`config.mk`:
```
export PLATFORM = ihp-sg13g2
export DESIGN_NAME = cache_control
export DESIGN_NICKNAME = d
export VERILOG_FILES = /design/src/rtl/cache_control.sv
export SDC_FILE = /design/constraint.sdc
export NUM_CORES = 1
export LEC_CHECK = 0
export ABC_AREA = 1
export BUFFER_PORTS_ARGS = -buffer_cell sg13g2_buf_2
export CAP_MARGIN = 15
export CORE_MARGIN = 20
export CORE_UTILIZATION = 23
export DETAILED_ROUTE_END_ITERATION = 10
export GPL_ROUTABILITY_DRIVEN = 0
export PLACE_DENSITY = 0.47
export SLEW_MARGIN = 20
export SYNTH_ARGS = -nofsm -noshare
export SYNTH_HDL_FRONTEND = slang
export SYNTH_SLANG_ARGS = --single-unit
```
`constraint.sdc`:
```
create_clock -name clk -period 1.59 [get_ports clk]
set_input_delay 0.0795 -clock clk [delete_from_list [all_inputs] [get_ports clk]]
set_output_delay 0.0795 -clock clk [all_outputs]
set_load 0.05 [all_outputs]
```
`src/rtl/cache_control.sv`:
```
// -----------------------------------------------------------------------------
// cache_control
//
// Control FSM for a two-way set-associative, write-back, write-allocate cache.
// Hits complete in the same cycle in which they are presented. Misses first
// write back a dirty victim line if needed, then refill the victim way from
// physical memory. The request is then re-evaluated as a hit. Hit and miss
// statistic counters saturate and have a synchronous clear.
//
// Ports
//   clk, rst_n              clock, asynchronous active-low reset
//   mem_read, mem_write     CPU request (held until mem_resp; both = write)
//   hit0/1, dirty0/1        per-way tag-compare results
//   lru_out                 LRU way of the addressed set
//   pmem_resp               physical memory done (one-cycle pulse)
//   stat_clr                synchronous clear of both statistic counters
//   mem_resp                CPU request complete
//   pmem_read, pmem_write   physical memory line refill / writeback request
//   load_*0/1, dirty_val    per-way array write enables, dirty write value
//   load_lru, lru_in        LRU array write enable and value
//   datain_sel              data source: 0 = CPU merge, 1 = pmem line
//   pmem_addr_sel           pmem address: 0 = CPU tag/index, 1 = victim
//   hit_count, miss_count   statistic counters (CNT_W bits, saturating)
// -----------------------------------------------------------------------------
module cache_control #(
    parameter int unsigned CNT_W = 16
) (
    input  logic             clk,
    input  logic             rst_n,
    input  logic             mem_read,
    input  logic             mem_write,
    input  logic             hit0,
    input  logic             hit1,
    input  logic             dirty0,
    input  logic             dirty1,
    input  logic             lru_out,
    input  logic             pmem_resp,
    input  logic             stat_clr,
    output logic             mem_resp,
    output logic             pmem_read,
    output logic             pmem_write,
    output logic             load_data0,
    output logic             load_data1,
    output logic             load_tag0,
    output logic             load_tag1,
    output logic             load_valid0,
    output logic             load_valid1,
    output logic             load_dirty0,
    output logic             load_dirty1,
    output logic             dirty_val,
    output logic             load_lru,
    output logic             lru_in,
    output logic             datain_sel,
    output logic             pmem_addr_sel,
    output logic [CNT_W-1:0] hit_count,
    output logic [CNT_W-1:0] miss_count
);

    typedef enum logic [1:0] {
        StIdle,
        StWriteback,
        StAllocate
    } state_e;

    state_e           state_q, state_d;
    logic             victim_q, victim_d;
    // Set for the single IDLE cycle that re-evaluates a request after refill,
    // so that the completing hit is not counted as a first-time hit.
    logic             reeval_q, reeval_d;
    logic [CNT_W-1:0] hit_count_q, hit_count_d;
    logic [CNT_W-1:0] miss_count_q, miss_count_d;

    logic req;
    logic any_hit;
    logic victim_dirty;
    logic hit_evt;
    logic miss_evt;

    localparam logic [CNT_W-1:0] CntOne = {{(CNT_W-1){1'b0}}, 1'b1};

    assign req          = mem_read | mem_write;
    assign any_hit      = hit0 | hit1;
    assign victim_dirty = lru_out ? dirty1 : dirty0;
    assign hit_evt      = (state_q == StIdle) & req & any_hit;
    assign miss_evt     = (state_q == StIdle) & req & ~any_hit;

    // -------------------------------------------------------------------------
    // State register
    // -------------------------------------------------------------------------
    always_ff @(posedge clk or negedge rst_n) begin
        if (!rst_n) begin
            state_q      <= StIdle;
            victim_q     <= 1'b0;
            reeval_q     <= 1'b0;
            hit_count_q  <= '0;
            miss_count_q <= '0;
        end else begin
            state_q      <= state_d;
            victim_q     <= victim_d;
            reeval_q     <= reeval_d;
            hit_count_q  <= hit_count_d;
            miss_count_q <= miss_count_d;
        end
    end

    // -------------------------------------------------------------------------
    // Next-state logic
    // -------------------------------------------------------------------------
    always_comb begin
        state_d  = state_q;
        victim_d = victim_q;
        reeval_d = reeval_q;
        unique case (state_q)
            StIdle: begin
                reeval_d = 1'b0;
                if (miss_evt) begin
                    // Victim is frozen here; lru_out may change while we wait.
                    victim_d = lru_out;
                    state_d  = victim_dirty ? StWriteback : StAllocate;
                end
            end
            StWriteback: begin
                // A dropped request finishes the writeback but skips the refill.
                if (pmem_resp) begin
                    state_d = req ? StAllocate : StIdle;
                end
            end
            StAllocate: begin
                if (pmem_resp) begin
                    state_d  = StIdle;
                    reeval_d = req;
                end
            end
            default: begin
                state_d = StIdle;
            end
        endcase
    end

    // -------------------------------------------------------------------------
    // Statistic counters: clear wins over increment, both saturate.
    // -------------------------------------------------------------------------
    always_comb begin
        hit_count_d  = hit_count_q;
        miss_count_d = miss_count_q;
        if (stat_clr) begin
            hit_count_d  = '0;
            miss_count_d = '0;
        end else begin
            if (hit_evt && !reeval_q && (hit_count_q != '1)) begin
                hit_count_d = hit_count_q + CntOne;
            end
            if (miss_evt && (miss_count_q != '1)) begin
                miss_count_d = miss_count_q + CntOne;
            end
        end
    end

    assign hit_count  = hit_count_q;
    assign miss_count = miss_count_q;

    // -------------------------------------------------------------------------
    // Output decode. Everything is forced low while reset is asserted so that
    // an abandoned transaction performs no memory requests or array loads.
    // -------------------------------------------------------------------------
    always_comb begin
        mem_resp      = 1'b0;
        pmem_read     = 1'b0;
        pmem_write    = 1'b0;
        load_data0    = 1'b0;
        load_data1    = 1'b0;
        load_tag0     = 1'b0;
        load_tag1     = 1'b0;
        load_valid0   = 1'b0;
        load_valid1   = 1'b0;
        load_dirty0   = 1'b0;
        load_dirty1   = 1'b0;
        dirty_val     = 1'b0;
        load_lru      = 1'b0;
        lru_in        = 1'b0;
        datain_sel    = 1'b0;
        pmem_addr_sel = 1'b0;
        if (rst_n) begin
            unique case (state_q)
                StIdle: begin
                    if (hit_evt) begin
                        mem_resp = 1'b1;
                        load_lru = 1'b1;
                        // LRU points away from the way just used; way0 wins ties.
                        lru_in   = hit0;
                        if (mem_write) begin
                            if (hit0) begin
                                load_data0  = 1'b1;
                                load_dirty0 = 1'b1;
                            end else begin
                                load_data1  = 1'b1;
                                load_dirty1 = 1'b1;
                            end
                            dirty_val  = 1'b1;
                            datain_sel = 1'b0;
                        end
                    end
                end
                StWriteback: begin
                    pmem_write    = 1'b1;
                    pmem_addr_sel = 1'b1;
                end
                StAllocate: begin
                    pmem_read     = 1'b1;
                    pmem_addr_sel = 1'b0;
                    if (pmem_resp) begin
                        if (victim_q) begin
                            load_data1  = 1'b1;
                            load_tag1   = 1'b1;
                            load_valid1 = 1'b1;
                            load_dirty1 = 1'b1;
                        end else begin
                            load_data0  = 1'b1;
                            load_tag0   = 1'b1;
                            load_valid0 = 1'b1;
                            load_dirty0 = 1'b1;
                        end
                        dirty_val  = 1'b0;
                        datain_sel = 1'b1;
                    end
                end
                default: begin
                    mem_resp = 1'b0;
                end
            endcase
        end
    end

endmodule

```
==> results.cfg, run 1 <==
[outcome]
outcome = complete, no violations

[sta]
max_freq_ghz = 0.6371
drv_fanout = 0
clock_skew_ns = 0.005388
setup_viol = 0
final.setup.worst_slack_ns = 0.02030
hold_viol_final = 0
worst_pin_slew_ns = 0.2273
fin_hold_ws_ns = 0.04087
fin_crit_ns = 1.570
slew_viol_final = 0
period_share_pct = 98.72
relSlewSlack_pct = 90.93
rsz0062_at_grt = yes

[synth]
syn_avg_cell_area_um2 = 13.72
yosys.area.top_type = dfrbpq_1
syn-instance-count = 280
ys_seq_area_share_pct = 45.89
netlist_top_cells_area = dfrbpq_1 (46%), nand2_1 (7.9%), nor2_1 (7.9%)
syn-cell-area_um2 = 3843
synth-seq-cells = 36
synth.distinct_cells = 25
yosys_warnings = 1
syn_nets = 291
synth_top_area_share_pct = 45.89

[route]
dr_total_vias = 2056
ant_nets = 0
viasPerCell = 5.114
drtIter0Drc = 82
drt_wl_total_mm = 8.805
first_pass_iters = 4
wire_per_inst_um = 21.90
drcViolationCount = 0

[power_and_ir_drop]
combPwrFrac_pct = 26.7
pwr_density_cell_nw_per_um2 = 483.2
ir_drop_mv = 3.606
pwr-share-clk_pct = 18.6
p_sw_mw = 0.6744
seq_power_share_pct = 54.8
p_total_mw = 2.469
leakagePower_nw = 701.4
p_sw_share_pct = 27.32
internal_power_mw = 1.794

[worst_setup_path]
crit_path_start = miss_count[0]
critPathSlowestCell = dfrbpq_2
crit_path_end_kind = flop
regToRegSetupSlack_ns = 0.02
arrival_ns = 1.67
rr_worst_depth = 20
cp_top_family = buffers and inverters
cpPeakStageDelay_ns = 0.20
start_kind = flop
crit_buf_inv = 13
cp.depth = 20
cp_max_fo = 2
worstReg2RegStart = miss_count[0]
crit_end = miss_count[5]
worstSetupPathType = reg -> reg
path_common_cell = buf_1
rr_endpoint = miss_count[5]
cp_cell_sequence = nand2_2 -> nor2b_2 -> nand2_2 -> nor2b_2 -> buf_1 -> buf_1 -> buf_1 -> buf_1 -> buf_1 -> buf_1 -> buf_1 -> buf_1 -> buf_1 -> buf_1 -> buf_1 -> buf_1 -> inv_2 -> nor2_2 -> nor2_1 -> nor2_1
cp_data_required_time_ns = 1.69

[clock_network]
clk_latency_ns = 0.23
cts.sinks = 36
cts_buffers = 9
h-tree-depth = 3
clk_path_buf_depth = 2
clkTransAtPathRegs_ns = 0.04
tritoncts = done
cts-root-buf = buf_4

[grt]
first_global_vias = 2107
antenna_found_initial = 0
grtUsageTotal_pct = 4.106
grt-ovfl-total = 0
grt_max_degree = 9
grt_pass1_wl_mm = 13.10

[final_layout]
mostFrequentLayoutCells = buf_2 (61), buf_1 (54), inv_1 (37), nor2_1 (37)
final_nets = 408
multiInputGateArea_um2 = 1851
seq_area_um2 = 1776
antenna_cells = 0
fill_cells = 1103
syn2layout_area_growth_pct = 32.96
drive_gt1_share_pct = 33.33
layout_commonest_cell = buf_2

[die]
core_region_area_um2 = 16050
floorplan.die_area_um2 = 28650
start_util_pct = 23.95
row_count = 33
nWellTaps = 0
die_x_um = 169.3
io_pins = 59
die_h_um = 169.3

[placed_design]
dp_hpwl_mm = 6.864
portBuffers = 58
preCtsSetupSlack_ns = -0.05659

[flow_run]
maxCapViolCount = 0

[worst_hold_path]
worstHoldPathType = in -> reg
logic make-up after synthesis:
logic type | synth area share [%]
XOR/XNOR | 1.511
buffers and inverters | 9.396
flip-flops | 45.89
AO/OA/AOI/OAI | 8.734
AND/OR/NAND/NOR | 34.47
cells in the mapped netlist:
library cell  number
xnor2_1            3
nand4_1            8
and3_1             2
inv_1             36
nand2_1           42
buf_8              3
nor2b_1            9
buf_1              9
xor2_1             1
a21o_1             2
nor3_1             8
nand3_1           21
o21ai_1           22
nor2_2             1
nand3b_1           1
nand2b_1           5
a21oi_1           11
nor3_2             4
a22oi_1            1
nand2_2            7
nor2b_2            3
nor2_1            42
and2_1             1
buf_4              2
dfrbpq_1          36
final cells by class:
| class | instances | share of cell area, % |
|---|---|---|
| multi-input combinational | 194 | 36.22 |
| clock buffer | 12 | 2.983 |
| sequential | 36 | 34.77 |
| timing repair buffer | 120 | 21.66 |
| clock inverter | 4 | 0.4261 |
| inverter | 36 | 3.942 |
registers in the layout, indices dropped and copies added (netlist names):
signal and count:
reeval_q 1, miss_count 16, victim_q 1, hit_count 16
state_q 2
stage by stage:
step                      instances  TNS [ns]  cell area (µm²)  util, %
after floorplan                 280    -2.443             3906        -
after global placement          367         0             4609    28.72
after detailed placement        368   -0.3104             4616    28.77
after CTS                       386         0             4824    30.07
after global routing            402    -2.089             5109    31.84
final                           402         0             5109    31.84
worst min path at each step:
stage | from | endpoint | slack [ns] | cells past startpoint
detailed placement | stat_clr | miss_count[12] | 0.29 | 2
floorplan | rst_n | hit_count[10] | 0.18 | 0
global placement | stat_clr | miss_count[15] | 0.29 | 2
finish | stat_clr | miss_count[12] | 0.04 | 2
global route | stat_clr | miss_count[12] | 0.03 | 2
CTS | stat_clr | miss_count[12] | 0.03 | 2
power groups by stage:
stage | Sequential, mW | Clock (mW) | Combinational [mW]
6_report | 1.35 | 0.459 | 0.658
5_1_grt | 1.36 | 0.518 | 0.718
4_1_cts | 1.35 | 0.479 | 0.620
3_5_place_dp | 1.37 | 0 | 0.613
3_3_place_gp | 1.37 | 0 | 0.613
2_1_floorplan | 1.42 | 0 | 0.392
repair_timing:
action,CTS,global route
setup buffers,2,16
gates resized for setup,5,30
hold endpoints to repair,0,0
pin swaps,1,10
endpoints found under the setup margin,16,30
hold buffers,0,0
per-layer routing:
metal | wire length [µm] | global-route usage [%]
Metal2 | 4889 | 10.02
Metal3 | 3832 | 6.771
Metal4 | 83 | 0
Metal5 | 0 | 0
(Power assumes the default switching activity.)
==> run 2: changes to the inputs <==
--- a/config.mk
+++ b/config.mk
@@ -9,11 +9,10 @@
 export BUFFER_PORTS_ARGS = -buffer_cell sg13g2_buf_2
 export CAP_MARGIN = 15
 export CORE_MARGIN = 20
-export CORE_UTILIZATION = 23
+export CORE_UTILIZATION = 45
 export DETAILED_ROUTE_END_ITERATION = 10
 export GPL_ROUTABILITY_DRIVEN = 0
-export PLACE_DENSITY = 0.47
-export SLEW_MARGIN = 20
+export PLACE_DENSITY = 0.77
 export SYNTH_ARGS = -nofsm -noshare
 export SYNTH_HDL_FRONTEND = slang
 export SYNTH_SLANG_ARGS = --single-unit
==> run 2 against run 1 <==
The run now ends with negative setup slack unresolved. Via count grew 12%. Setup slack lost 0.033 ns. Critical path depth shrank 8.
==> results.cfg, run 2 (synthesized netlist as in run 1, its figures left out) <==
[clock_network]
clk_path_buf_depth = 2
clk_latency_ns = 0.24
clkTransAtPathRegs_ns = 0.04
tritoncts = done
h-tree-depth = 3
cts-root-buf = buf_4
cts_buffers = 9
cts_hold_buf = 0
cts.sinks = 36

[sta]
max_freq_ghz = 0.6241
rsz0062_at_grt = yes
drv_fanout = 0
slew_viol_final = 0
clock_skew_ns = 0.006597
worst_pin_slew_ns = 0.2365
relSlewSlack_pct = 90.57
final.setup.worst_slack_ns = -0.01224
tns_ns = -0.03095
setup_viol = 6
fin_crit_ns = 1.602
fin_hold_ws_ns = 0.02774
period_share_pct = 100.8
hold_viol_final = 0

[die]
io_pins = 59
row_count = 23
floorplan.die_area_um2 = 17530
die_x_um = 132.4
start_util_pct = 47.96
die_h_um = 132.4
nWellTaps = 0
core_region_area_um2 = 8012

[route]
first_pass_iters = 4
dr_total_vias = 2312
wl_metal4_um = 261
metal2Wirelength_mm = 5.301
viasPerCell = 5.315
drtIter0Drc = 96
ant_nets = 0
wire_per_inst_um = 21.33
highest_layer = Metal4
drt_wl_total_mm = 9.278
drcViolationCount = 0
wl_metal3_mm = 3.715

[final_layout]
antenna_cells = 0
final_nets = 441
fill_cells = 422
layout_commonest_cell = buf_1
final_cell_area_um2 = 5316
fin_util_pct = 66.35
instances_no_fill = 435
mostFrequentLayoutCells = buf_1 (90), buf_2 (61), inv_1 (36)
drive_gt1_share_pct = 31.95
syn2layout_area_growth_pct = 38.34

[worst_setup_path]
cp_max_fo = 3
crit_path_end_kind = flop
arrival_ns = 1.72
cp_data_required_time_ns = 1.71
start_kind = flop
worstSetupPathType = reg -> reg

[placed_design]
dp_hpwl_mm = 6.340
preCtsSetupSlack_ns = -0.08015
dpl.cell_count = 355
portBuffers = 58
dpl_cell_area_um2 = 4498

[grt]
antenna_found_initial = 0
grt_pass1_wl_mm = 14.16
first_global_vias = 2241
grt-ovfl-total = 0
grtUsageTotal_pct = 7.333
grt_max_degree = 9

[power_and_ir_drop]
leakagePower_nw = 196.7
pwr_density_cell_nw_per_um2 = 462.5
p_total_mw = 2.459
ir_drop_mv = 4.797

[worst_hold_path]
worstHoldPathType = in -> reg

[outcome]
failed_checks = negative setup slack
outcome = complete, but fails checks

[flow_run]
maxCapViolCount = 0
run 2: final timing paths:
| path | startpoint | end | slack [ns] | cells past startpoint |
|---|---|---|---|---|
| worst max-delay path | hit_count[0] | hit_count[3] | -0.01 | 12 |
| worst min-delay path | stat_clr | miss_count[12] | 0.03 | 2 |
| worst max register to register | hit_count[0] | hit_count[3] | -0.01 | 12 |
| worst min register to register | hit_count[6] | hit_count[6] | 0.31 | 2 |
| max in group asynchronous | rst_n | hit_count[6] | 0.81 | 4 |
| min in group asynchronous | rst_n | miss_count[1] | 0.30 | 2 |
run 2: per-layer routing:
metal | global-route usage, % | vias up
Metal5 | 0 | -
Metal4 | 0.2422 | 0
Metal3 | 10.83 | 53
Metal2 | 19.40 | 1026
Metal1 | - | 1233
run 2: cell type report:
cell class | count | area, µm² | area share (%)
clock inverter | 4 | 21.77 | 0.4096
timing repair buffer | 153 | 1294 | 24.33
clock buffer | 12 | 152.4 | 2.867
multi-input combinational | 194 | 1869 | 35.15
inverter | 36 | 203.2 | 3.823
sequential | 36 | 1776 | 33.41
run 2: critical path, stage by stage (launching register included):
cell and delay [ns]:
dfrbpq_2 0.19, nand2_2 0.06, nor3_2 0.11, nand4_1 0.19
nor3_2 0.14, nand4_1 0.20, nor3_2 0.12, nand3_1 0.16
nand2_2 0.09, buf_1 0.09, nand2_2 0.06, nand2_2 0.04
nand2_1 0.04
run 2: where the power goes:
group          total (mW)  internal, mW  switching [mW]
clock network       0.462         0.236           0.226
registers            1.36          1.32          0.0343
logic               0.639         0.223           0.416
total                2.46          1.78           0.676
run 2: timing repair:
action / CTS / global route
pin swaps: 5 / 19
setup endpoints to repair: 28 / 32
setup buffers: 73 / 9
gates resized for setup: 12 / 30
